[src/rtl/cdc_push_arbiter_if.sv]
// Requester-side handshake and async-FIFO write-side signals of the push arbiter.
// The master modport is the environment side; the slave modport is the arbiter.
interface cdc_push_arbiter_if #(
  parameter int NUM_REQ    = 4,
  parameter int DATA_WIDTH = 32
);
  localparam int GW = $clog2(NUM_REQ);

  logic [NUM_REQ-1:0]            req_valid;
  logic [NUM_REQ*DATA_WIDTH-1:0] req_data;
  logic [NUM_REQ-1:0]            req_last;
  logic [NUM_REQ-1:0]            req_ready;
  logic                          fifo_wpush;
  logic [DATA_WIDTH-1:0]         fifo_wdata;
  logic                          fifo_wfull;
  logic [GW-1:0]                 grant_id;
  logic                          busy;

  modport master (
    output req_valid, req_data, req_last, fifo_wfull,
    input  req_ready, fifo_wpush, fifo_wdata, grant_id, busy
  );

  modport slave (
    input  req_valid, req_data, req_last, fifo_wfull,
    output req_ready, fifo_wpush, fifo_wdata, grant_id, busy
  );
endinterface

[src/rtl/cdc_push_arbiter.sv]
// Round-robin packet arbiter feeding the write side of an async FIFO, with burst
// limit and optional one-cycle gap after each push to cover the wfull lag.
module cdc_push_arbiter #(
  parameter int NUM_REQ    = 4,
  parameter int DATA_WIDTH = 32,
  parameter int MAX_BURST  = 4,
  parameter int SAFE_GAP   = 1
) (
  input  logic                wclk,
  input  logic                wrst,
  cdc_push_arbiter_if.slave   bus
);
  localparam int          GW = $clog2(NUM_REQ);
  localparam int          CW = $clog2(MAX_BURST + 1);
  localparam int unsigned N  = NUM_REQ;

  typedef enum logic {IDLE, GRANT} state_t;

  state_t        state;
  logic [GW-1:0] grant_id;
  logic [GW-1:0] last_grant;
  logic [GW-1:0] next_grant;
  logic [CW-1:0] beat_cnt;
  logic [CW-1:0] beat_next;
  logic          gap_flag;
  logic          gap_block;
  logic          grant_ready;
  logic          push;
  logic          beat_last;

  // First valid requester after last_grant, wrapping NUM_REQ-1 -> 0.
  always_comb begin
    int unsigned idx;
    logic        found;
    logic [GW-1:0] gi;
    next_grant = '0;
    found      = 1'b0;
    idx        = 0;
    gi         = '0;
    for (int unsigned i = 1; i <= N; i++) begin
      idx = 32'(last_grant) + i;
      if (idx >= N) idx = idx - N;
      gi = GW'(idx);
      if (!found && bus.req_valid[gi]) begin
        found      = 1'b1;
        next_grant = gi;
      end
    end
  end

  always_comb begin
    bus.fifo_wdata = '0;
    for (int unsigned i = 0; i < N; i++) begin
      if (GW'(i) == grant_id) bus.fifo_wdata = bus.req_data[i*DATA_WIDTH +: DATA_WIDTH];
    end
  end

  assign gap_block     = (SAFE_GAP == 1) && gap_flag;
  assign grant_ready   = (state == GRANT) && !bus.fifo_wfull && !gap_block;
  assign bus.req_ready = grant_ready ? (NUM_REQ'(1) << grant_id) : '0;
  assign push          = grant_ready && bus.req_valid[grant_id];
  assign beat_next     = beat_cnt + 1'b1;
  assign beat_last     = bus.req_last[grant_id] || (beat_next == CW'(MAX_BURST));

  assign bus.fifo_wpush = push;
  assign bus.grant_id   = grant_id;
  assign bus.busy       = (state == GRANT);

  always_ff @(posedge wclk or posedge wrst) begin
    if (wrst) begin
      state      <= IDLE;
      grant_id   <= '0;
      last_grant <= GW'(NUM_REQ - 1);
      beat_cnt   <= '0;
      gap_flag   <= 1'b0;
    end else begin
      gap_flag <= push;
      case (state)
        IDLE: begin
          if (|bus.req_valid) begin
            grant_id <= next_grant;
            beat_cnt <= '0;
            state    <= GRANT;
          end
        end
        GRANT: begin
          if (push) begin
            beat_cnt <= beat_next;
            if (beat_last) begin
              state      <= IDLE;
              last_grant <= grant_id;
            end
          end
        end
        default: state <= IDLE;
      endcase
    end
  end
endmodule

[src/flat_wrapper.sv]
// flat-port wrapper written by rule: the top's interface ports become plain ports
module cdc_push_arbiter_flat 
#(
  parameter int NUM_REQ    = 4,
  parameter int DATA_WIDTH = 32,
  parameter int MAX_BURST  = 4,
  parameter int SAFE_GAP   = 1
)
  (wclk, wrst, bus_req_valid, bus_req_data, bus_req_last, bus_fifo_wfull, bus_req_ready, bus_fifo_wpush, bus_fifo_wdata, bus_grant_id, bus_busy);
  cdc_push_arbiter_if #(.NUM_REQ(NUM_REQ), .DATA_WIDTH(DATA_WIDTH)) bus_i ();
  input  logic wclk;
  input  logic wrst;
  input wire logic [$bits(bus_i.req_valid)-1:0] bus_req_valid;
  input wire logic [$bits(bus_i.req_data)-1:0] bus_req_data;
  input wire logic [$bits(bus_i.req_last)-1:0] bus_req_last;
  input wire logic [$bits(bus_i.fifo_wfull)-1:0] bus_fifo_wfull;
  output wire logic [$bits(bus_i.req_ready)-1:0] bus_req_ready;
  output wire logic [$bits(bus_i.fifo_wpush)-1:0] bus_fifo_wpush;
  output wire logic [$bits(bus_i.fifo_wdata)-1:0] bus_fifo_wdata;
  output wire logic [$bits(bus_i.grant_id)-1:0] bus_grant_id;
  output wire logic [$bits(bus_i.busy)-1:0] bus_busy;
  assign bus_i.req_valid = bus_req_valid;
  assign bus_i.req_data = bus_req_data;
  assign bus_i.req_last = bus_req_last;
  assign bus_i.fifo_wfull = bus_fifo_wfull;
  assign bus_req_ready = bus_i.req_ready;
  assign bus_fifo_wpush = bus_i.fifo_wpush;
  assign bus_fifo_wdata = bus_i.fifo_wdata;
  assign bus_grant_id = bus_i.grant_id;
  assign bus_busy = bus_i.busy;
  cdc_push_arbiter #(.NUM_REQ(NUM_REQ), .DATA_WIDTH(DATA_WIDTH), .MAX_BURST(MAX_BURST), .SAFE_GAP(SAFE_GAP)) u_core (.wclk(wclk), .wrst(wrst), .bus(bus_i));
endmodule
[config.mk]
export PLATFORM = ihp-sg13g2
export DESIGN_NAME = cdc_push_arbiter_flat
export DESIGN_NICKNAME = d
export VERILOG_FILES = /design/src/rtl/cdc_push_arbiter_if.sv /design/src/rtl/cdc_push_arbiter.sv /design/src/flat_wrapper.sv
export SDC_FILE = /design/constraint.sdc
export NUM_CORES = 1
export LEC_CHECK = 0
export BUFFER_PORTS_ARGS = -buffer_cell sg13g2_buf_4
export CAP_MARGIN = 20
export CORE_MARGIN = 17
export CORE_UTILIZATION = 36
export CTS_CLUSTER_DIAMETER = 150
export DETAILED_ROUTE_END_ITERATION = 8
export PLACE_DENSITY = 0.92
export REMOVE_ABC_BUFFERS = 1
export SKIP_CTS_REPAIR_TIMING = 1
export SYNTH_ARGS = -nofsm -noshare
export SYNTH_HDL_FRONTEND = slang
export SYNTH_SLANG_ARGS = --single-unit
[constraint.sdc]
create_clock -name wclk -period 1.2 [get_ports wclk]
set_input_delay 0.18 -clock wclk [delete_from_list [all_inputs] [get_ports wclk]]
set_output_delay 0.18 -clock wclk [all_outputs]
set_load 0.005 [all_outputs]
==> flow_metrics.env, run 1 <==
export IMPL_worstReg2RegEnd="u_core.beat_cnt[1]"
export IMPL_cpMaxStageDelayCell="mux4_1"
export IMPL_htree_levels=1
export IMPL_dp_hpwl_um=9760
export IMPL_cts_buffer_depth=2
export IMPL_slowest_delay_ns=0.25
export IMPL_cp_required_ns=1.02
export IMPL_n_antenna_cell=0
export IMPL_postLayoutSetupSlackWorst_ns=0.0466
export IMPL_finalCritPeriodShare_pct=96.1
export IMPL_ys_types=23
export IMPL_slew_violations=0
export IMPL_vdd_drop_max_v=0.0121
export IMPL_path_delay_family="buffers and inverters"
export IMPL_path_class="reg2out"
export IMPL_grtUsageTotal_pct=10.6
export IMPL_portBuffers=178
export IMPL_dieArea_um2=13000
export IMPL_fin_hold_ws_ns=0.225
export IMPL_gp_congestion=0.558
export IMPL_ant_nets=0
export IMPL_critPathMaxFanout=7
export IMPL_design_area_um2=5080
export IMPL_worstPathCellList="buf_8, buf_4, mux4_1, buf_4"
export IMPL_synth_flop_cell="dfrbpq_1"
export IMPL_final_hold_viol_count=0
export IMPL_post_drt_via_cell_ratio=5.42
export IMPL_cts_made_buffers=3
export IMPL_p_leak_nw=125
export IMPL_initial_core_util_pct=38.2
export IMPL_status="finished clean"
export IMPL_ys_ff_latch=9
export IMPL_fp_dieW_um=114
export IMPL_setup_viol=0
export IMPL_hp_class="in2async"
export IMPL_nNetsFinal=428
export IMPL_skew_ns=0.00378
export IMPL_synthCells=98
export IMPL_firstDrtPassIters=4
export IMPL_post_dp_cell_area_um2=4920
export IMPL_grt_pass1_vias=1789
export IMPL_cts_sinks=9
export IMPL_drv_cap=0
export IMPL_ios=179
export IMPL_post_place_ws_ns=0.0921
export IMPL_arrival_ns=0.97
export IMPL_syn_area_um2=2300
export IMPL_cp_common_cell="buf_4"
export IMPL_insertion_delay_ns=0.17
export IMPL_syn_area_per_cell_um2=23.5
export IMPL_dp_cells=282
export IMPL_start_kind="register"
export IMPL_cts_root_buf="buf_4"
export IMPL_grt_max_degree=9
export IMPL_dr_total_vias=1561
export IMPL_fillers=215
export IMPL_taps=0
export IMPL_synth_most_common_cell="mux4_1"
export IMPL_r2r_slack_ns=0.14
export IMPL_drcViolationCount=0
export IMPL_clk_pin_slew_ns=0.04
export IMPL_grt_pass1_wl_um=14700
export IMPL_worst_path_stages=4
export IMPL_synth_top_area_share_pct=56.3
export IMPL_antenna_found_initial=0
export IMPL_reg2reg_depth=6
export IMPL_ys_seq_area_share_pct=19.1
export IMPL_syn_to_final_growth_pct=121
export IMPL_max_slew_margin_rel_pct=91.0
export IMPL_p_per_area_nw_per_um2=803
export IMPL_drive_gt1_share_pct=69.1
export IMPL_synth_largest_area_cell="mux4_1"
export IMPL_drv_fanout=0
export IMPL_synth_top_cells_by_area="mux4_1 (56%), dfrbpq_1 (19%), mux2_1 (4.7%)"
export IMPL_cp_num_buf_inv=3
export IMPL_wl_um=10500
export IMPL_period_needed_ns=1.15
export IMPL_ys_warn_count=1
export IMPL_cp_end_kind="output port"
export IMPL_fp_dieH_um=114
export IMPL_max_clock_freq_mhz=867
export IMPL_std_cell_rows=20
export IMPL_r2r_start="u_core.bus.grant_id[0]"
export IMPL_synthTopCellsByCount="mux4_1 (34), dfrbpq_1 (9), nor2_1 (7)"
export IMPL_cts_tree="done"
export IMPL_power_mw=4.08
export IMPL_wl_per_cell_um=36.5
export IMPL_worstMarginPinSlew_ns=0.227
export IMPL_final_cells=288
export IMPL_drt_iter0_drc=40
export IMPL_coreArea_um2=6020
export IMPL_overflow=0
[sequential cells by signal (all words and copies together), names as in the netlist]
signal               flops
u_core.last_grant        2
u_core.bus.busy          1
u_core.beat_cnt          3
u_core.gap_block         1
u_core.bus.grant_id      2
[kinds of logic (layout without fill, tap and decap cells)]
logic type	count (synthesis)	count (layout)	share of synthesized area, %
DFF	9	9	19.1
and+or+nand+nor	22	22	8.27
AOI/OAI and AO/OA	11	11	5.20
buffers and inverters	16	206	6.38
muxes	40	40	61.0
[cells in the final DEF, fill, tap and decap left out]
master / instances
a22oi_1: 1
mux2_1: 6
or2_1: 1
buf_8: 5
inv_1: 7
buf_4: 185
a21oi_2: 1
a221oi_1: 1
dfrbpq_1: 8
a21oi_1: 3
dfrbpq_2: 1
nor2b_1: 3
nand3b_1: 1
o21ai_1: 3
buf_2: 4
a21o_1: 2
mux4_1: 34
buf_1: 4
nor2_2: 2
nand3_1: 3
nor4_1: 2
nor2_1: 5
nand2_1: 2
nand2b_1: 3
inv_2: 1
[final cells by class]
class                           count  area (um2)  share of cell area (%)
Clock inverter                      1        5.44                   0.107
Inverter                            7        39.9                   0.786
Multi-Input combinational cell     73        1720                    33.9
Clock buffer                        3        43.5                   0.857
Timing Repair Buffer              195        2830                    55.6
Sequential cell                     9         443                    8.72
[routing by layer]
layer	global-route usage (%)	up-vias	routed length (um)
Metal3	15.3	14	4320
Metal5	0	-	0
Metal1	-	836	-
Metal2	28.6	711	6130
Metal4	0.259	0	70
[power by group]
| group | total (mW) | internal [mW] | switching [mW] |
|---|---|---|---|
| logic | 3.21 | 2.21 | 1.00 |
| registers | 0.699 | 0.602 | 0.0973 |
| clock network | 0.163 | 0.0941 | 0.0691 |
| total | 4.08 | 2.91 | 1.17 |
[stage by stage]
stage | utilization (%) | TNS (ns)
finish | 84.3 | 0
global route | 84.3 | -0.0106
CTS | 82.4 | -2.03
detailed placement | 81.6 | 0
global placement | 81.6 | 0
floorplan | - | -25.49
[worst max path at each step]
stage | start | to | slack [ns]
global placement | bus_req_valid[2] | u_core.last_grant[1] | 0.12
CTS | u_core.bus.grant_id[0] | bus_fifo_wdata[25] | -0.10
finish | u_core.bus.grant_id[0] | bus_fifo_wdata[31] | 0.05
detailed placement | u_core.bus.grant_id[0] | bus_fifo_wdata[25] | 0.09
global route | u_core.bus.grant_id[1] | bus_fifo_wdata[25] | -0.007
floorplan | u_core.bus.grant_id[0] | u_core.last_grant[0] | -0.90
No activity file was read; power rests on OpenSTA's default activity.
==> inputs of run 2 (changes only) <==
Settings changed: CORE_UTILIZATION 36 to 37, CTS_BUF_LIST set to sg13g2_buf_8, PLACE_DENSITY 0.92 to 0.94, RECOVER_POWER set to 50.
==> run 2 against run 1 <==
Net effect: via count increased by 7.8%; count of clock-buffer cells in the layout unchanged; register-to-register slack got worse by 0.05 ns; design area decreased by 0.57%; sequential share of layout area about the same; core utilization increased by 1.1 points; clock power increased by 66%; first-iteration DRC count increased by 95%; highest routed layer unchanged; final cell count unchanged; setup slack got worse by 0.017 ns; clock skew decreased by 0.0033 ns.
==> flow_metrics.env, run 2 (same netlist as run 1, synthesis figures left out) <==
export IMPL_dr_total_vias=1682
export IMPL_cts_root_buf="buf_8"
export IMPL_grtUsageTotal_pct=11.3
export IMPL_reg2reg_depth=4
export IMPL_htree_levels=1
export IMPL_rsz0062_at_grt="yes"
export IMPL_r2r_start="u_core.bus.grant_id[0]"
export IMPL_reg_top3="u_core.beat_cnt x3, u_core.bus.grant_id x2, u_core.last_grant x2"
export IMPL_syn_to_final_growth_pct=119
export IMPL_largest_register="u_core.beat_cnt"
export IMPL_status="finished clean"
export IMPL_insertion_delay_ns=0.12
export IMPL_dieArea_um2=12700
export IMPL_dp_hpwl_um=10000
export IMPL_coreArea_um2=5910
export IMPL_cts_tree="done"
export IMPL_cp_required_ns=1.02
export IMPL_final_common_cell="buf_4"
export IMPL_drt_iter0_drc=78
export IMPL_p_leak_nw=121
export IMPL_worstPathCellList="buf_4, buf_1, nand3_1, nor2_1, buf_4"
export IMPL_ios=179
export IMPL_slowest_delay_ns=0.23
export IMPL_fillers=206
export IMPL_grt_pass1_vias=1849
export IMPL_cts_buffer_depth=2
export IMPL_skew_ns=0.000445
export IMPL_nNetsFinal=428
export IMPL_finalCritPeriodShare_pct=97.5
export IMPL_drv_cap=0
export IMPL_r2r_slack_ns=0.09
export IMPL_initial_core_util_pct=38.9
export IMPL_antenna_found_initial=0
export IMPL_wl_per_cell_um=37.7
export IMPL_max_slew_margin_rel_pct=90.6
export IMPL_postLayoutSetupSlackWorst_ns=0.0298
export IMPL_min_to="u_core.beat_cnt[2]"
export IMPL_firstDrtPassIters=4
export IMPL_post_drt_via_cell_ratio=5.84
export IMPL_hp_class="reg2reg"
export IMPL_cts_made_buffers=3
export IMPL_start_kind="register"
export IMPL_drive_gt1_share_pct=65.6
export IMPL_arrival_ns=0.99
export IMPL_drv_fanout=0
export IMPL_vdd_drop_max_v=0.00890
export IMPL_grt_max_degree=9
export IMPL_overflow=0
export IMPL_post_place_ws_ns=0.0412
export IMPL_clk_pin_slew_ns=0.02
export IMPL_cp_common_cell="buf_4"
export IMPL_n_antenna_cell=0
export IMPL_setup_viol=0
export IMPL_cpMaxStageDelayCell="dfrbpq_1"
export IMPL_portBuffers=178
export IMPL_fp_dieH_um=113
export IMPL_p_per_area_nw_per_um2=819
export IMPL_hp_start="u_core.beat_cnt[2]"
export IMPL_grt_pass1_wl_um=15300
export IMPL_final_cell_mix="buf_4 (179), mux4_1 (34), dfrbpq_1 (9)"
export IMPL_taps=0
export IMPL_cp_end_kind="output port"
export IMPL_slew_violations=0
export IMPL_cts_sinks=9
export IMPL_holdPathStages=1
export IMPL_critPathMaxFanout=6
export IMPL_gp_congestion=0.533
export IMPL_dp_cells=283
export IMPL_ant_nets=0
export IMPL_worstMarginPinSlew_ns=0.235
export IMPL_period_needed_ns=1.17
export IMPL_drcViolationCount=0
export IMPL_worstReg2RegEnd="u_core.last_grant[1]"
export IMPL_max_clock_freq_mhz=855
export IMPL_wl_um=10900
export IMPL_largest_reg_flops=3
export IMPL_fp_dieW_um=113
export IMPL_final_hold_viol_count=0
export IMPL_final_cells=288
export IMPL_std_cell_rows=20
export IMPL_path_class="reg2out"
-- run 2: cell types whose count changed in the layout (fill, tap and decap cells not counted), sizes merged --
cell         before  now
buf             198  196
dlygate4sd2       0    2
-- run 2: critical path: cells and delay by family, from the launching register on --
| kind | cells | cell delay, ns |
|---|---|---|
| buf+inv | 3 | 0.39 |
| flops | 1 | 0.23 |
| simple gates | 2 | 0.24 |
-- run 2: how the worst max path moves through the flow --
stage          slack (ns)                    from  cells past startpoint                   end
2_1_floorplan       -0.90  u_core.bus.grant_id[0]                      4  u_core.last_grant[0]
5_1_grt             -0.02  u_core.bus.grant_id[0]                      5      bus_req_ready[1]
3_5_place_dp         0.04  u_core.bus.grant_id[0]                      4     bus_fifo_wdata[5]
6_report             0.03  u_core.bus.grant_id[0]                      5      bus_req_ready[1]
4_1_cts             -0.10  u_core.bus.grant_id[0]                      4     bus_fifo_wdata[5]
3_3_place_gp          0.1        bus_req_valid[2]                      5  u_core.last_grant[1]
-- run 2: where the power goes --
group / internal, mW / switching [mW]
registers: 0.600 / 0.0987
logic: 2.15 / 1.02
clock network: 0.186 / 0.0850
total: 2.93 / 1.20
-- run 2: cell type report --
class	instances	area, um2	area share [%]
clock buffers	3	70.8	1.40
repair buffers	195	2790	55.2
flip-flops and latches	9	441	8.73
clock inverters	1	5.44	0.108
multi-input cells	73	1710	33.8
inverters	7	38.1	0.755
-- run 2: stage by stage --
step	utilization (%)	power, mW	hold slack, ns	setup TNS [ns]	instance area [um2]
global placement	83.3	3.71	0.310	0	4930
floorplan	-	2.60	0.300	-25.49	2200
detailed placement	83.3	3.81	0.318	0	4930
global route	85.4	4.32	0.332	-0.0207	5050
CTS	84.6	4.09	0.268	-1.45	5010
finish	85.4	4.13	0.328	0	5050
-- run 2: layer usage --
metal / wire length, um / vias up / global-route usage [%]
Metal1: - / 835 / -
Metal2: 5900 / 790 / 29.6
Metal3: 4500 / 57 / 16.6
Metal4: 456 / 0 / 0.761
Metal5: 0 / - / 0
==> inputs of run 3 (changes only) <==
--- a/config.mk
+++ b/config.mk
@@ -9,3 +9,2 @@
 export CAP_MARGIN = 20
-export CORE_MARGIN = 17
 export CORE_UTILIZATION = 37
--- a/constraint.sdc
+++ b/constraint.sdc
@@ -3,2 +3,2 @@
 set_output_delay 0.18 -clock wclk [all_outputs]
-set_load 0.005 [all_outputs]
+set_load 0.02 [all_outputs]
==> run 3 against run 2 <==
Net effect: the flow now finishes with violations (setup timing); critical path depth is 1 lower; via count is 5.6% lower; sequential power is 1% lower; register-to-register slack hardly changed; clock power hardly changed; maximum frequency is 2.8% lower; design area is 0.90% lower; wire length is 4.8% lower; clock skew hardly changed; final cell count is 0.35% lower; first-iteration DRC count is 2.6% lower; sequential share of layout area is 0.079 points higher; largest cell class unchanged; highest routed layer unchanged.
==> flow_metrics.env, run 3 (same netlist as run 1, synthesis figures left out) <==
export IMPL_post_dp_cell_area_um2=4950
export IMPL_path_class="reg2out"
export IMPL_taps=0
export IMPL_period_needed_ns=1.20
export IMPL_postLayoutSetupSlackWorst_ns=-0.00337
export IMPL_fp_dieH_um=114
export IMPL_status="finished, violations left"
export IMPL_grt_max_degree=9
export IMPL_drv_cap=0
export IMPL_critPathMaxFanout=8
export IMPL_start_kind="register"
export IMPL_htree_levels=1
export IMPL_gp_congestion=0.561
export IMPL_coreArea_um2=5910
export IMPL_nNetsFinal=427
export IMPL_clk_pin_slew_ns=0.03
export IMPL_grt_pass1_vias=1747
export IMPL_dp_hpwl_um=9720
export IMPL_rsz0062_at_grt="yes"
export IMPL_final_cells=287
export IMPL_drv_fanout=0
export IMPL_final_hold_viol_count=0
export IMPL_final_common_cell="buf_4"
export IMPL_firstDrtPassIters=4
export IMPL_p_leak_nw=125
export IMPL_worstReg2RegEnd="u_core.last_grant[1]"
export IMPL_drt_iter0_drc=76
export IMPL_power_mw=4.41
export IMPL_max_slew_margin_rel_pct=90.2
export IMPL_portBuffers=178
export IMPL_largest_reg_flops=3
export IMPL_design_area_um2=5000
export IMPL_cts_root_buf="buf_8"
export IMPL_ios=179
export IMPL_fp_dieW_um=114
export IMPL_drive_gt1_share_pct=64.8
export IMPL_initial_core_util_pct=38.9
export IMPL_cts_buffer_depth=2
export IMPL_vdd_drop_max_v=0.00982
export IMPL_worstMarginPinSlew_ns=0.245
export IMPL_fin_hold_ws_ns=0.324
export IMPL_cp_end_kind="output port"
export IMPL_largest_register="u_core.beat_cnt"
export IMPL_cp_required_ns=1.02
export IMPL_fin_util_pct=84.6
export IMPL_p_per_area_nw_per_um2=880
export IMPL_ant_nets=0
export IMPL_post_drt_via_cell_ratio=5.53
export IMPL_final_cell_mix="buf_4 (173), mux4_1 (34), buf_1 (10)"
export IMPL_cts_tree="done"
export IMPL_reg2reg_depth=4
export IMPL_cts_sinks=9
export IMPL_grtUsageTotal_pct=10.3
export IMPL_finalSetupTns_ns=-0.00337
export IMPL_dr_total_vias=1588
export IMPL_hp_start="u_core.beat_cnt[2]"
export IMPL_post_place_ws_ns=0.121
export IMPL_max_clock_freq_mhz=831
export IMPL_min_to="u_core.beat_cnt[2]"
export IMPL_n_antenna_cell=0
export IMPL_finalCritPeriodShare_pct=100
export IMPL_wl_per_cell_um=36.0
export IMPL_reg_top3="u_core.beat_cnt x3, u_core.bus.grant_id x2, u_core.last_grant x2"
export IMPL_std_cell_rows=20
export IMPL_r2r_slack_ns=0.08
export IMPL_dp_cells=283
export IMPL_dieArea_um2=13000
export IMPL_cts_made_buffers=3
export IMPL_skew_ns=0.000835
export IMPL_holdPathStages=1
export IMPL_syn_to_final_growth_pct=117
export IMPL_arrival_ns=1.02
export IMPL_setup_viol=1
export IMPL_antenna_found_initial=0
export IMPL_grt_pass1_wl_um=14200
export IMPL_wl_um=10300
export IMPL_overflow=0
export IMPL_violations="setup timing"
export IMPL_insertion_delay_ns=0.12
export IMPL_slew_violations=0
export IMPL_r2r_start="u_core.bus.grant_id[0]"
export IMPL_hp_class="reg2reg"
export IMPL_drcViolationCount=0
==> run 3: cell count changes in the layout (fill, tap and decap cells not counted), sizes merged <==
cell         before  now
buf             196  195
dlygate4sd1       0    1
dlygate4sd2       2    1
==> run 3: worst max path at each step <==
stage	from	endpoint	slack (ns)	depth (start not counted)
global route	u_core.bus.grant_id[0]	bus_fifo_wdata[27]	-0.03	4
global placement	bus_req_valid[2]	u_core.last_grant[1]	0.15	5
detailed placement	u_core.bus.grant_id[1]	bus_fifo_wdata[29]	0.12	4
CTS	u_core.bus.grant_id[1]	bus_fifo_wdata[29]	-0.02	4
floorplan	u_core.bus.grant_id[0]	u_core.last_grant[0]	-0.95	4
finish	u_core.bus.grant_id[0]	bus_fifo_wdata[0]	-0.003	4
==> run 3: where the power goes <==
group / total (mW) / switching [mW] / internal [mW]
clock: 0.270 / 0.0832 / 0.186
combinational: 3.44 / 1.34 / 2.11
sequential: 0.691 / 0.0907 / 0.600
==> run 3: worst max-delay path, stage by stage (launching register included) <==
cell,delay (ns)
dfrbpq_1,0.22
buf_8,0.11
buf_2,0.17
mux4_1,0.29
buf_4,0.10
==> run 3: final cells by class <==
class	count	area, um2
Clock inverter	1	5.44
Timing Repair Buffer	194	2740
Multi-Input combinational cell	73	1710
Inverter	7	39.9
Fill cell	189	911
Sequential cell	9	441
Clock buffer	3	70.8
==> run 3: routing by layer <==
metal	track usage [%]	routed length, um	vias up
Metal4	0	104	0
Metal3	14.4	4150	23
Metal1	-	-	830
Metal2	28.7	6090	735
Metal5	0	0	-
